$ cat src/rtl/fdiv64_iter_if.sv
// Operand/result stream bundle between an FP divide client and the divider core.
//   master : drives dividend/divisor (data + valid), observes tready and result
//   slave  : the divider core; consumes operands, produces tready and result
interface fdiv64_iter_if;
    logic [63:0] s_axis_a_tdata;
    logic        s_axis_a_tvalid;
    logic [63:0] s_axis_b_tdata;
    logic        s_axis_b_tvalid;
    logic        s_axis_tready;
    logic [63:0] m_axis_result_tdata;
    logic        m_axis_result_tvalid;

    modport master (
        output s_axis_a_tdata, s_axis_a_tvalid,
        output s_axis_b_tdata, s_axis_b_tvalid,
        input  s_axis_tready,
        input  m_axis_result_tdata, m_axis_result_tvalid
    );

    modport slave (
        input  s_axis_a_tdata, s_axis_a_tvalid,
        input  s_axis_b_tdata, s_axis_b_tvalid,
        output s_axis_tready,
        output m_axis_result_tdata, m_axis_result_tvalid
    );
endinterface

$ cat src/rtl/fdiv64_iter.sv
// Iterative binary64 divider: one restoring quotient bit per cycle, RNE rounding,
// subnormal inputs treated as zero, subnormal results flushed to zero.
// Fixed 56-cycle latency for every operand class, one operation in flight.
// Ports:
//   clk   : clock, rising edge
//   reset : asynchronous active-high reset
//   bus   : operand/result stream (slave side); tready is high while IDLE,
//           result tvalid is a one-cycle pulse with no backpressure
module fdiv64_iter (
    input  logic         clk,
    input  logic         reset,
    fdiv64_iter_if.slave bus
);
    localparam int unsigned EW     = 11;
    localparam int unsigned FW     = 52;
    localparam int unsigned MW     = 53;
    localparam int unsigned RW     = 54;
    localparam int unsigned QW     = 55;
    localparam int unsigned XW     = 13;
    localparam int unsigned CW     = 6;
    localparam int unsigned N_ITER = 55;
    localparam int unsigned BIAS   = 1023;

    typedef enum logic [1:0] {IDLE, DIV, ROUND} state_t;

    state_t          r_state;
    state_t          w_state_nxt;
    logic            w_accept;
    logic            w_iter;
    logic            w_round;

    logic            r_sign;
    logic [EW-1:0]   r_ea;
    logic [EW-1:0]   r_eb;
    logic [RW-1:0]   r_rem;
    logic [MW-1:0]   r_mb;
    logic [QW-1:0]   r_q;
    logic [CW-1:0]   r_cnt;
    logic            r_res_nan;
    logic            r_res_inf;
    logic            r_res_zero;
    logic [63:0]     r_tdata;
    logic            r_tvalid;

    // Operand classification on the live input bus
    logic [EW-1:0]   w_ea;
    logic [EW-1:0]   w_eb;
    logic [FW-1:0]   w_fa;
    logic [FW-1:0]   w_fb;
    logic            w_a_zero, w_a_inf, w_a_nan;
    logic            w_b_zero, w_b_inf, w_b_nan;

    assign w_ea     = bus.s_axis_a_tdata[62:52];
    assign w_eb     = bus.s_axis_b_tdata[62:52];
    assign w_fa     = bus.s_axis_a_tdata[FW-1:0];
    assign w_fb     = bus.s_axis_b_tdata[FW-1:0];
    assign w_a_zero = (w_ea == '0);
    assign w_b_zero = (w_eb == '0);
    assign w_a_inf  = (w_ea == '1) && (w_fa == '0);
    assign w_b_inf  = (w_eb == '1) && (w_fb == '0);
    assign w_a_nan  = (w_ea == '1) && (w_fa != '0);
    assign w_b_nan  = (w_eb == '1) && (w_fb != '0);

    assign bus.s_axis_tready        = (r_state == IDLE);
    assign bus.m_axis_result_tdata  = r_tdata;
    assign bus.m_axis_result_tvalid = r_tvalid;

    // State register
    always_ff @(posedge clk or posedge reset) begin
        if (reset) r_state <= IDLE;
        else       r_state <= w_state_nxt;
    end

    // Next-state and phase strobes
    always_comb begin
        w_state_nxt = r_state;
        w_accept    = 1'b0;
        w_iter      = 1'b0;
        w_round     = 1'b0;
        case (r_state)
            IDLE: begin
                if (bus.s_axis_a_tvalid && bus.s_axis_b_tvalid) begin
                    w_accept    = 1'b1;
                    w_state_nxt = DIV;
                end
            end
            DIV: begin
                w_iter = 1'b1;
                if (r_cnt == CW'(N_ITER - 1)) w_state_nxt = ROUND;
            end
            ROUND: begin
                w_round     = 1'b1;
                w_state_nxt = IDLE;
            end
            default: w_state_nxt = IDLE;
        endcase
    end

    // One restoring step; the subtracted remainder is always below mb, so the shift never overflows
    logic            w_qbit;
    logic [RW-1:0]   w_rem_sub;
    logic [RW-1:0]   w_rem_nxt;

    always_comb begin
        w_qbit    = (r_rem >= RW'(r_mb));
        w_rem_sub = w_qbit ? (r_rem - RW'(r_mb)) : r_rem;
        w_rem_nxt = {w_rem_sub[RW-2:0], 1'b0};
    end

    // Normalise, round to nearest even, range-check and pick special results
    logic [MW-1:0]   w_mant;
    logic            w_guard;
    logic            w_sticky;
    logic            w_adj;
    logic            w_inc;
    logic [RW-1:0]   w_mant_rnd;
    logic [MW-1:0]   w_mant_fin;
    logic signed [XW-1:0] w_exp;
    logic signed [XW-1:0] w_exp_fin;
    logic [63:0]     w_result;

    always_comb begin
        w_mant     = '0;
        w_guard    = 1'b0;
        w_sticky   = 1'b0;
        w_adj      = 1'b0;
        w_inc      = 1'b0;
        w_mant_rnd = '0;
        w_mant_fin = '0;
        w_exp      = '0;
        w_exp_fin  = '0;
        w_result   = '0;

        if (r_q[QW-1]) begin
            w_mant   = r_q[QW-1:2];
            w_guard  = r_q[1];
            w_sticky = r_q[0] | (r_rem != '0);
            w_adj    = 1'b0;
        end else begin
            w_mant   = r_q[QW-2:1];
            w_guard  = r_q[0];
            w_sticky = (r_rem != '0);
            w_adj    = 1'b1;
        end

        w_exp      = XW'(r_ea) - XW'(r_eb) + XW'(BIAS) - XW'(w_adj);
        w_inc      = w_guard & (w_sticky | w_mant[0]);
        w_mant_rnd = {1'b0, w_mant} + RW'(w_inc);

        // Carry out of 53 bits: mantissa wraps to exactly 1.0
        if (w_mant_rnd[MW]) begin
            w_mant_fin = {1'b1, {FW{1'b0}}};
            w_exp_fin  = w_exp + XW'(1);
        end else begin
            w_mant_fin = w_mant_rnd[MW-1:0];
            w_exp_fin  = w_exp;
        end

        if (r_res_nan)
            w_result = {1'b0, {EW{1'b1}}, 1'b1, {(FW-1){1'b0}}};
        else if (r_res_inf)
            w_result = {r_sign, {EW{1'b1}}, {FW{1'b0}}};
        else if (r_res_zero)
            w_result = {r_sign, 63'd0};
        else if (w_exp_fin >= $signed(XW'(2047)))
            w_result = {r_sign, {EW{1'b1}}, {FW{1'b0}}};
        else if (w_exp_fin <= $signed(XW'(0)))
            w_result = {r_sign, 63'd0};
        else
            w_result = {r_sign, w_exp_fin[EW-1:0], w_mant_fin[FW-1:0]};
    end

    // Operand capture, iteration and result registers
    always_ff @(posedge clk or posedge reset) begin
        if (reset) begin
            r_sign     <= 1'b0;
            r_ea       <= '0;
            r_eb       <= '0;
            r_rem      <= '0;
            r_mb       <= '0;
            r_q        <= '0;
            r_cnt      <= '0;
            r_res_nan  <= 1'b0;
            r_res_inf  <= 1'b0;
            r_res_zero <= 1'b0;
            r_tdata    <= '0;
            r_tvalid   <= 1'b0;
        end else begin
            r_tvalid <= w_round;
            if (w_accept) begin
                r_sign     <= bus.s_axis_a_tdata[63] ^ bus.s_axis_b_tdata[63];
                r_ea       <= w_ea;
                r_eb       <= w_eb;
                r_rem      <= RW'({1'b1, w_fa});
                r_mb       <= {1'b1, w_fb};
                r_q        <= '0;
                r_cnt      <= '0;
                r_res_nan  <= w_a_nan | w_b_nan | (w_a_zero & w_b_zero) | (w_a_inf & w_b_inf);
                r_res_inf  <= w_a_inf | w_b_zero;
                r_res_zero <= w_a_zero | w_b_inf;
            end
            if (w_iter) begin
                r_rem <= w_rem_nxt;
                r_q   <= {r_q[QW-2:0], w_qbit};
                r_cnt <= r_cnt + CW'(1);
            end
            if (w_round) r_tdata <= w_result;
        end
    end
endmodule
$ cat src/flat_wrapper.sv
// flat-port wrapper written by rule: the top's interface ports become plain ports
module fdiv64_iter_flat 
  (clk, reset, bus_s_axis_a_tdata, bus_s_axis_a_tvalid, bus_s_axis_b_tdata, bus_s_axis_b_tvalid, bus_s_axis_tready, bus_m_axis_result_tdata, bus_m_axis_result_tvalid);
  fdiv64_iter_if bus_i ();
  input  logic clk;
  input  logic reset;
  input wire logic [$bits(bus_i.s_axis_a_tdata)-1:0] bus_s_axis_a_tdata;
  input wire logic [$bits(bus_i.s_axis_a_tvalid)-1:0] bus_s_axis_a_tvalid;
  input wire logic [$bits(bus_i.s_axis_b_tdata)-1:0] bus_s_axis_b_tdata;
  input wire logic [$bits(bus_i.s_axis_b_tvalid)-1:0] bus_s_axis_b_tvalid;
  output wire logic [$bits(bus_i.s_axis_tready)-1:0] bus_s_axis_tready;
  output wire logic [$bits(bus_i.m_axis_result_tdata)-1:0] bus_m_axis_result_tdata;
  output wire logic [$bits(bus_i.m_axis_result_tvalid)-1:0] bus_m_axis_result_tvalid;
  assign bus_i.s_axis_a_tdata = bus_s_axis_a_tdata;
  assign bus_i.s_axis_a_tvalid = bus_s_axis_a_tvalid;
  assign bus_i.s_axis_b_tdata = bus_s_axis_b_tdata;
  assign bus_i.s_axis_b_tvalid = bus_s_axis_b_tvalid;
  assign bus_s_axis_tready = bus_i.s_axis_tready;
  assign bus_m_axis_result_tdata = bus_i.m_axis_result_tdata;
  assign bus_m_axis_result_tvalid = bus_i.m_axis_result_tvalid;
  fdiv64_iter u_core (.clk(clk), .reset(reset), .bus(bus_i));
endmodule
$ cat config.mk
export PLATFORM = ihp-sg13g2
export DESIGN_NAME = fdiv64_iter_flat
export DESIGN_NICKNAME = d
export VERILOG_FILES = /design/src/rtl/fdiv64_iter_if.sv /design/src/rtl/fdiv64_iter.sv /design/src/flat_wrapper.sv
export SDC_FILE = /design/constraint.sdc
export NUM_CORES = 1
export LEC_CHECK = 0
export BUFFER_PORTS_ARGS = -buffer_cell sg13g2_buf_2
export CORE_MARGIN = 20
export CORE_UTILIZATION = 62
export CTS_BUF_LIST = sg13g2_buf_2 sg13g2_buf_4 sg13g2_buf_8
export CTS_CLUSTER_DIAMETER = 80
export DETAILED_ROUTE_END_ITERATION = 8
export GPL_TIMING_DRIVEN = 0
export HOLD_SLACK_MARGIN = 0.1
export PLACE_DENSITY_LB_ADDON = 0.15
export SLEW_MARGIN = 40
export SYNTH_ARGS = -nofsm -noshare
export SYNTH_HDL_FRONTEND = slang
export SYNTH_SLANG_ARGS = --single-unit
$ cat constraint.sdc
create_clock -name clk -period 6.72 [get_ports clk]
set_input_delay 0.672 -clock clk [delete_from_list [all_inputs] [get_ports clk]]
set_output_delay 0.672 -clock clk [all_outputs]
set_load 0.01 [all_outputs]
==> flow_metrics.env, run 1 <==
export IMPL_post_drt_wl_per_cell_um=30.3
export IMPL_synth_comb_area_leader="simple AND/OR/NAND/NOR gates"
export IMPL_drive_above_1_share_pct=12.7
export IMPL_crit_buf_inv=13
export IMPL_rsz0062_at_grt="no"
export IMPL_cts_resized=0
export IMPL_synth_xor_xnor_area_share_pct=7.26
export IMPL_crit_path_end="u_core.bus.m_axis_result_tdata[34]$_DFFE_PP0P_"
export IMPL_ys_warnings_count=1
export IMPL_num_rows=62
export IMPL_io_buffer_count=197
export IMPL_crit_type="register to register"
export IMPL_netlist_top_cells_area="dfrbpq_1 (37%), o21ai_1 (7.6%), mux2_1 (6.0%)"
export IMPL_dpl_hpwl_mm=71.4
export IMPL_postSynthCellCount=2497
export IMPL_worst_setup_path_end_kind="register"
export IMPL_drc=0
export IMPL_fin_skew_ns=0.0164
export IMPL_clock_latency_ns=0.30
export IMPL_vias=19400
export IMPL_synth_mux_area_share_pct=6.13
export IMPL_required_ns=6.88
export IMPL_drt_pre_antenna_iters=5
export IMPL_startpoint="u_core.r_q[54]$_DFFE_PP0P_"
export IMPL_p_total_w=0.00308
export IMPL_min_from="u_core.bus.m_axis_result_tdata[10]$_DFFE_PP0P_"
export IMPL_yosysUniqueCellTypes=39
export IMPL_tns_ns=0
export IMPL_drv_fanout=0
export IMPL_layout_cells_non_filler=2892
export IMPL_drtAntennaViolNets=0
export IMPL_synthSimpleGateAreaFrac_pct=25.0
export IMPL_die_w_um=278
export IMPL_dieArea_um2=77000
export IMPL_cp_arrival_ns=3.95
export IMPL_synth_seq_area_share_pct=36.5
export IMPL_fmax_mhz=264
export IMPL_synth_largest_area_cell="dfrbpq_1"
export IMPL_drt_iter0_drc=1447
export IMPL_startpoint_type="register"
export IMPL_syn_area_per_cell_um2=14.0
export IMPL_maxCapViolations=0
export IMPL_wirelength_mm=87.6
export IMPL_status="finished clean"
export IMPL_cts_sinks=261
export IMPL_final_hold_viol_count=0
export IMPL_worst_r2r_cell_count=26
export IMPL_synth_most_common_cell="o21ai_1"
export IMPL_areaGrowthSynthToFinish_pct=11.5
export IMPL_slew_headroom_pct=78.8
export IMPL_tightest_slew_ns=0.531
export IMPL_cts_setup_buffers=0
export IMPL_grt_pass1_wl_mm=131
export IMPL_place_congestion=0.549
export IMPL_setup_viol=0
export IMPL_crit_top_cell="buf_1"
export IMPL_critPathTopFamily="buffers and inverters"
export IMPL_r2r_slack_ns=2.93
export IMPL_fin_crit_sh_pct=56.4
export IMPL_gr_usage_all_layers_pct=14.5
export IMPL_start_util_pct=63.0
export IMPL_cts_tree="done"
export IMPL_synthesis_nets=2629
export IMPL_grt_overflow=0
export IMPL_antenna_cells=0
export IMPL_nets=3012
export IMPL_core_area_um2=55600
export IMPL_syn_cell_area_um2=35000
export IMPL_die_h_um=278
export IMPL_antenna_found_initial=0
export IMPL_viasPerCell=6.72
export IMPL_finalCriticalPeriod_ns=3.79
export IMPL_first_global_vias=18400
export IMPL_grt_max_degree=9
export IMPL_synth_seq_cells=261
export IMPL_ir_drop_uv=4020
export IMPL_critPathMaxStageDelay_ns=0.23
export IMPL_cts_root_buffer="buf_8"
export IMPL_timing_rr_start="u_core.r_q[54]$_DFFE_PP0P_"
export IMPL_synth_flop_cell="dfrbpq_1"
export IMPL_cts_buffer_depth=3
export IMPL_timing_rr_end="u_core.bus.m_axis_result_tdata[34]$_DFFE_PP0P_"
export IMPL_cp_max_fo=8
export IMPL_dp_cells=2834
export IMPL_ys_top_cells_by_count="o21ai_1 (292), nand2_1 (267), dfrbpq_1 (261)"
export IMPL_holdCritPathClass="register to register"
export IMPL_crit_cells=26
export IMPL_hold_buffers=0
export IMPL_tap_cells=0
export IMPL_synth_compound_gate_area_share_pct=14.9
export IMPL_slew_violations=0
export IMPL_io_pins=198
export IMPL_cts_max_level=3
export IMPL_clk_pin_slew_ns=0.03
export IMPL_crit_path_top_delay_cell="buf_1"
export IMPL_numCtsBuffers=44
export IMPL_powerDensity_nw_per_um2=79.0
export IMPL_fin_util_pct=70.2
export IMPL_synth_top_area_share_pct=36.5
export IMPL_leakagePower_nw=1260
==> final cells by class <==
type | instances | area, um2
multi-input cells | 1812 | 18600
fillers | 2719 | 16500
flip-flops and latches | 261 | 12800
plain buffers | 327 | 3040
repair buffers | 337 | 2800
clock buffers | 49 | 1160
inverters | 97 | 528
clock inverters | 9 | 68.9
==> power breakdown <==
group          internal, W  total [W]  switching (W)
combinational    0.0000249  0.0000719      0.0000466
clock             0.000545   0.000984       0.000438
sequential         0.00203    0.00203              0
total              0.00259    0.00308       0.000485
==> flip-flops by register name, summed over array words and instances, names as in the netlist, 2 cells and up <==
signal and cells:
u_core.bus.m_axis_result_tdata 64, u_core.r_cnt 6, u_core.r_ea 11, u_core.r_eb 11
u_core.r_mb 53, u_core.r_q 55, u_core.r_rem 54, u_core.r_state 2
==> tightest hold or removal path, cell delays in order, from the launching register on <==
cell and delay (ns):
dfrbpq_1 0.18, nand2_1 0.04, o21ai_1 0.04
==> kinds of logic after synthesis <==
kind of cell,count (synthesis)
buffers and inverters,424
flip-flops,261
AO/OA/AOI/OAI,532
multiplexers,118
XOR/XNOR,175
AND/OR/NAND/NOR,987
==> worst min path at each step <==
stage	slack, ns	cells past startpoint	to
global route	0.30	2	u_core.bus.m_axis_result_tdata[17]$_DFFE_PP0P_
finish	0.28	2	u_core.bus.m_axis_result_tdata[10]$_DFFE_PP0P_
detailed placement	0.28	2	u_core.bus.m_axis_result_tdata[10]$_DFFE_PP0P_
global placement	0.27	2	u_core.bus.m_axis_result_tdata[32]$_DFFE_PP0P_
floorplan	0.26	2	u_core.r_sign$_DFFE_PP0P_
CTS	0.28	2	u_core.bus.m_axis_result_tdata[10]$_DFFE_PP0P_
==> routing by layer <==
layer	wire, um	track usage, %	share of wire [%]
Metal3	37000	21.8	42
Metal2	42400	36.3	48
Metal5	276	0	0.32
Metal4	7920	1.73	9.0
==> per-stage QoR <==
stage          hold slack [ns]  setup WS, ns  instance area (um2)
4_1_cts                  0.284          2.87                39000
2_1_floorplan            0.262          1.43                35000
3_5_place_dp             0.275          2.91                37800
5_1_grt                  0.297          2.60                39000
3_3_place_gp             0.271        -0.417                36800
6_report                 0.282          2.93                39000
==> placed cells by master (no fill, tap or decap), drive strengths merged, types with 88 or more instances in the layout <==
cell type and count:
nor3 88, nor2 156, inv 106, mux2 118, o21ai 292, a21oi 144
buf 713, nand3 94, nand2 268, dfrbpq 261, xnor2 135
No activity file was read; power rests on OpenSTA's default activity.
==> run 2, diff against run 1 <==
Clock period 6.72 ns to 3.71 ns, I/O delays scaled along.
==> flow_metrics.env, run 2 (synthesis results as in run 1) <==
export IMPL_cts_root_buffer="buf_8"
export IMPL_largest_register_ff_count=64
export IMPL_numCtsBuffers=43
export IMPL_worst_setup_path_end_kind="register"
export IMPL_slew_violations=0
export IMPL_grt_pass1_wl_mm=131
export IMPL_wirelength_mm=88.0
export IMPL_drive_above_1_share_pct=13.1
export IMPL_fmax_mhz=287
export IMPL_comb_power_share_pct=2.4
export IMPL_io_pins=198
export IMPL_seqPwrFrac_pct=66.1
export IMPL_dieArea_um2=77000
export IMPL_tightest_slew_ns=0.533
export IMPL_stdcell_area_um2=39100
export IMPL_place_area_um2=37800
export IMPL_critPathMaxStageDelay_ns=0.26
export IMPL_status="finished clean"
export IMPL_place_congestion=0.549
export IMPL_crit_top_cell="buf_1"
export IMPL_num_rows=62
export IMPL_fin_skew_ns=0.0122
export IMPL_fin_util_pct=70.3
export IMPL_cp_arrival_ns=3.65
export IMPL_layout_cells_non_filler=2893
export IMPL_path_cells="nand2b_1 > o21ai_1 > buf_1 > a221oi_1 > o21ai_1 > nand3_1 > buf_1 > a21oi_1 > or4_1 > buf_1 > o21ai_1 > buf_1 > nand2b_1 > a21oi_1 > buf_4 > buf_8 > buf_1 > buf_4 > buf_1 > nor2_1 > xnor2_1 > o21ai_1"
export IMPL_viasPerCell=6.74
export IMPL_cts_sinks=261
export IMPL_cts_max_level=3
export IMPL_cp_max_fo=8
export IMPL_die_h_um=278
export IMPL_setup_ws_ns=0.228
export IMPL_dp_cells=2833
export IMPL_p_int_w=0.00469
export IMPL_holdCritPathClass="input pin to register"
export IMPL_antenna_cells=0
export IMPL_fin_crit_sh_pct=93.9
export IMPL_cts_buffer_depth=3
export IMPL_die_w_um=278
export IMPL_startpoint_type="register"
export IMPL_start_util_pct=63.0
export IMPL_maxCapViolations=0
export IMPL_clock_latency_ns=0.30
export IMPL_crit_path_top_delay_cell="o21ai_1"
export IMPL_cts_tree="done"
export IMPL_rsz0062_at_grt="no"
export IMPL_drc=0
export IMPL_crit_type="register to register"
export IMPL_grt_overflow=0
export IMPL_post_drt_wl_per_cell_um=30.4
export IMPL_gr_usage_all_layers_pct=14.5
export IMPL_required_ns=3.88
export IMPL_hold_buffers=0
export IMPL_leakagePower_nw=1250
export IMPL_drt_iter0_drc=1406
export IMPL_grt_max_degree=9
export IMPL_final_cell_mix="buf_1 (367), o21ai_1 (292), nand2_1 (267)"
export IMPL_layout_commonest_cell="buf_1"
export IMPL_setup_viol=0
export IMPL_core_area_um2=55600
export IMPL_finalCriticalPeriod_ns=3.48
export IMPL_vias=19500
export IMPL_powerDensity_nw_per_um2=142
export IMPL_power_frac_clock_pct=31.6
export IMPL_dpl_hpwl_mm=71.5
export IMPL_drtAntennaViolNets=0
export IMPL_p_total_w=0.00555
export IMPL_ir_drop_uv=3050
export IMPL_drv_fanout=0
export IMPL_io_buffer_count=197
export IMPL_dp_slack_ns=-0.0401
export IMPL_antenna_found_initial=0
export IMPL_first_global_vias=18500
export IMPL_clk_pin_slew_ns=0.03
export IMPL_final_hold_viol_count=0
export IMPL_slew_headroom_pct=78.7
export IMPL_nets=3017
export IMPL_drt_pre_antenna_iters=5
export IMPL_areaGrowthSynthToFinish_pct=11.7
export IMPL_tap_cells=0
export IMPL_swShare_pct=15.4
export IMPL_power_switching_w=0.000858
==> run 2: changes by cell type in the layout (fill, tap and decap cells not counted) <==
cell    delta
inv_2      +2
inv_1      -6
buf_2      +9
buf_4      +2
nor3_2     +1
buf_1      -5
inv_4      -1
nor3_1     -1
==> run 2: worst paths after layout <==
path	start	endpoint	slack [ns]	cells past startpoint
worst min-delay path	bus_s_axis_b_tdata[10]	u_core.r_mb[10]$_DFFE_PP0P_	0.24	3
worst min register to register	u_core.bus.m_axis_result_tdata[32]$_DFFE_PP0P_	u_core.bus.m_axis_result_tdata[32]$_DFFE_PP0P_	0.28	2
worst max register to register	u_core.r_rem[0]$_DFFE_PP0P_	u_core.r_rem[2]$_DFFE_PP0P_	0.23	22
min in group asynchronous	reset	u_core.r_res_zero$_DFFE_PP0P_	0.79	4
worst max-delay path	u_core.r_rem[0]$_DFFE_PP0P_	u_core.r_rem[2]$_DFFE_PP0P_	0.23	22
max in group asynchronous	reset	u_core.r_rem[20]$_DFFE_PP0P_	2.19	7
==> run 2: critical path, delay by kind of cell (launching register included) <==
family	cells	cell delay [ns]
buf+inv	9	1.38
compound gates	7	0.95
xor+xnor	1	0.14
simple gates	5	0.64
flops	1	0.24
==> run 2: what timing repair did <==
item,in CTS,in global routing
setup buffers,0,7
resized for setup,1,13
pin swaps,1,2
endpoints found under the setup margin,40,50
==> run 2: area by class of cell <==
| cell class | count | area (um2) |
|---|---|---|
| Inverter | 97 | 530 |
| Clock inverter | 4 | 38.1 |
| Clock buffer | 49 | 1160 |
| Multi-Input combinational cell | 1812 | 18700 |
| Sequential cell | 261 | 12800 |
| Fill cell | 2735 | 16500 |
| Buffer | 327 | 3040 |
| Timing Repair Buffer | 343 | 2880 |
==> run 2: metrics by stage <==
step                      setup TNS (ns)  hold WS [ns]
after CTS                              0         0.217
final                                  0         0.244
after global routing                   0         0.215
after floorplan                        0         0.262
after global placement             -7.82         0.272
after detailed placement          -0.651         0.275
==> run 2: layer usage <==
metal | wire length [um] | share of wire (%) | vias to the layer above | track usage, %
Metal2 | 43100 | 49 | 9072 | 36.5
Metal3 | 37200 | 42 | 975 | 21.8
Metal4 | 7680 | 8.7 | 14 | 1.42
Metal5 | 66 | 0.075 | - | 0
Metal1 | - | - | 9434 | -
==> run 2: power groups by stage <==
stage	registers [W]	logic [W]	clock network [W]
2_1_floorplan	0.00372	0.0000305	0
3_3_place_gp	0.00374	0.000112	0
3_5_place_dp	0.00370	0.000129	0
4_1_cts	0.00367	0.000129	0.00174
5_1_grt	0.00367	0.000140	0.00184
6_report	0.00367	0.000131	0.00175
==> run 3, diff against run 2 <==
Settings changed: CORE_ASPECT_RATIO from default to 0.5, CORE_UTILIZATION 62 to 61, CTS_BUF_LIST sg13g2_buf_2 sg13g2_buf_4 sg13g2_buf_8 to sg13g2_buf_16.
==> flow_metrics.env, run 3 (synthesis results as in run 1) <==
export IMPL_r2r_slack_ns=0.14
export IMPL_tap_cells=0
export IMPL_gr_usage_all_layers_pct=14.1
export IMPL_leakagePower_nw=1250
export IMPL_maxCapViolations=0
export IMPL_cts_tree="done"
export IMPL_grt_max_degree=9
export IMPL_final_hold_viol_count=0
export IMPL_fin_skew_ns=0.00732
export IMPL_grt_pass1_wl_mm=132
export IMPL_cp_max_fo=8
export IMPL_start_util_pct=62.2
export IMPL_rsz0062_at_grt="no"
export IMPL_slew_headroom_pct=61.8
export IMPL_final_cell_mix="buf_1 (366), o21ai_1 (292), nand2_1 (267)"
export IMPL_drt_iter0_drc=1274
export IMPL_tightest_slew_ns=0.959
export IMPL_ir_drop_uv=7950
export IMPL_slew_violations=0
export IMPL_core_area_um2=56300
export IMPL_startpoint_type="register"
export IMPL_fin_crit_sh_pct=96.3
export IMPL_io_pins=198
export IMPL_num_rows=44
export IMPL_wirelength_mm=88.2
export IMPL_antenna_found_initial=0
export IMPL_fmax_mhz=280
export IMPL_crit_type="register to register"
export IMPL_drtAntennaViolNets=0
export IMPL_drv_fanout=0
export IMPL_largest_register_ff_count=64
export IMPL_place_congestion=0.512
export IMPL_powerDensity_nw_per_um2=166
export IMPL_clock_latency_ns=0.27
export IMPL_cts_max_level=3
export IMPL_die_h_um=209
export IMPL_first_global_vias=18400
export IMPL_viasPerCell=6.64
export IMPL_clk_pin_slew_ns=0.02
export IMPL_cp_arrival_ns=3.70
export IMPL_numCtsBuffers=42
export IMPL_worst_setup_path_end_kind="register"
export IMPL_cts_root_buffer="buf_16"
export IMPL_setup_viol=0
export IMPL_dpl_hpwl_mm=70.2
export IMPL_post_drt_wl_per_cell_um=30.5
export IMPL_drc=0
export IMPL_dieArea_um2=79300
export IMPL_whs_ns=0.274
export IMPL_nets=3013
export IMPL_drive_above_1_share_pct=13.0
export IMPL_tns_ns=0
export IMPL_io_buffer_count=197
export IMPL_status="finished clean"
export IMPL_vias=19200
export IMPL_holdCritPathClass="input pin to register"
export IMPL_grt_overflow=0
export IMPL_die_w_um=379
export IMPL_cts_buffer_depth=3
export IMPL_layout_commonest_cell="buf_1"
export IMPL_antenna_cells=0
export IMPL_areaGrowthSynthToFinish_pct=14.5
export IMPL_drt_pre_antenna_iters=5
export IMPL_required_ns=3.84
export IMPL_cts_sinks=261
export IMPL_finalCriticalPeriod_ns=3.57
==> run 3: cell type report <==
cell class                 instances  area, um2
timing repair buffer             340       2840
multi-input combinational       1812      18600
sequential                       261      12800
inverter                          97        530
clock buffer                      49       2220
buffer                           327       3040
clock inverter                     2       12.7
fill                            2789      16200
==> run 3: final timing paths <==
| path | start | end | cells past startpoint |
|---|---|---|---|
| max | u_core.r_q[54]$_DFFE_PP0P_ | u_core.bus.m_axis_result_tdata[19]$_DFFE_PP0P_ | 26 |
| min | bus_s_axis_b_tdata[10] | u_core.r_mb[10]$_DFFE_PP0P_ | 3 |
| max reg2reg | u_core.r_q[54]$_DFFE_PP0P_ | u_core.bus.m_axis_result_tdata[19]$_DFFE_PP0P_ | 26 |
| min reg2reg | u_core.bus.m_axis_result_tdata[36]$_DFFE_PP0P_ | u_core.bus.m_axis_result_tdata[36]$_DFFE_PP0P_ | 2 |
| max in group asynchronous | reset | u_core.r_q[40]$_DFFE_PP0P_ | 6 |
| min in group asynchronous | reset | u_core.r_mb[34]$_DFFE_PP0P_ | 4 |
==> run 3: power by group <==
group          internal, W  switching, W
combinational    0.0000452     0.0000798
sequential         0.00368             0
clock              0.00192      0.000938
==> run 3: metrics by stage <==
stage	power, W	instance area (um2)	setup slack, ns	utilization, %	instances
finish	0.00666	40100	0.136	71.2	2888
global placement	0.00384	36800	-0.0687	65.4	2694
CTS	0.00666	40100	0.0519	71.2	2888
floorplan	0.00375	35000	0.901	-	2497
detailed placement	0.00383	37800	-0.0662	67.2	2835
global route	0.00678	40100	0.00473	71.2	2888
==> run 3: critical path: stages, from the launching register on <==
cell	delay, ns
dfrbpq_1	0.18
buf_8	0.10
buf_16	0.08
buf_2	0.15
mux2_1	0.16
nand4_1	0.18
nor3_2	0.21
nand4_1	0.16
buf_4	0.12
buf_1	0.14
or2_1	0.14
buf_4	0.08
a21o_1	0.13
a21o_1	0.12
buf_4	0.09
nor3_2	0.08
and4_1	0.17
buf_2	0.09
or3_2	0.10
buf_8	0.07
buf_2	0.11
and4_1	0.17
o21ai_1	0.09
buf_8	0.14
buf_16	0.09
buf_2	0.12
o21ai_1	0.13
==> run 3: layer usage <==
metal   part of all wire [%]  wire (um)  GRT usage, %  vias up
Metal5                  0.25        219             0        -
Metal3                    44      38600          22.5      852
Metal4                   7.7       6770          1.27       18
Metal1                     -          -             -     9397
Metal2                    48      42600          33.8     8906
==> run 3: repair_timing <==
item / CTS / global route
hold buffers: 0 / 0
endpoints found under the setup margin: 36 / 40
pin swaps: 1 / 1
resized for setup: 3 / 6
setup buffers: 2 / 0
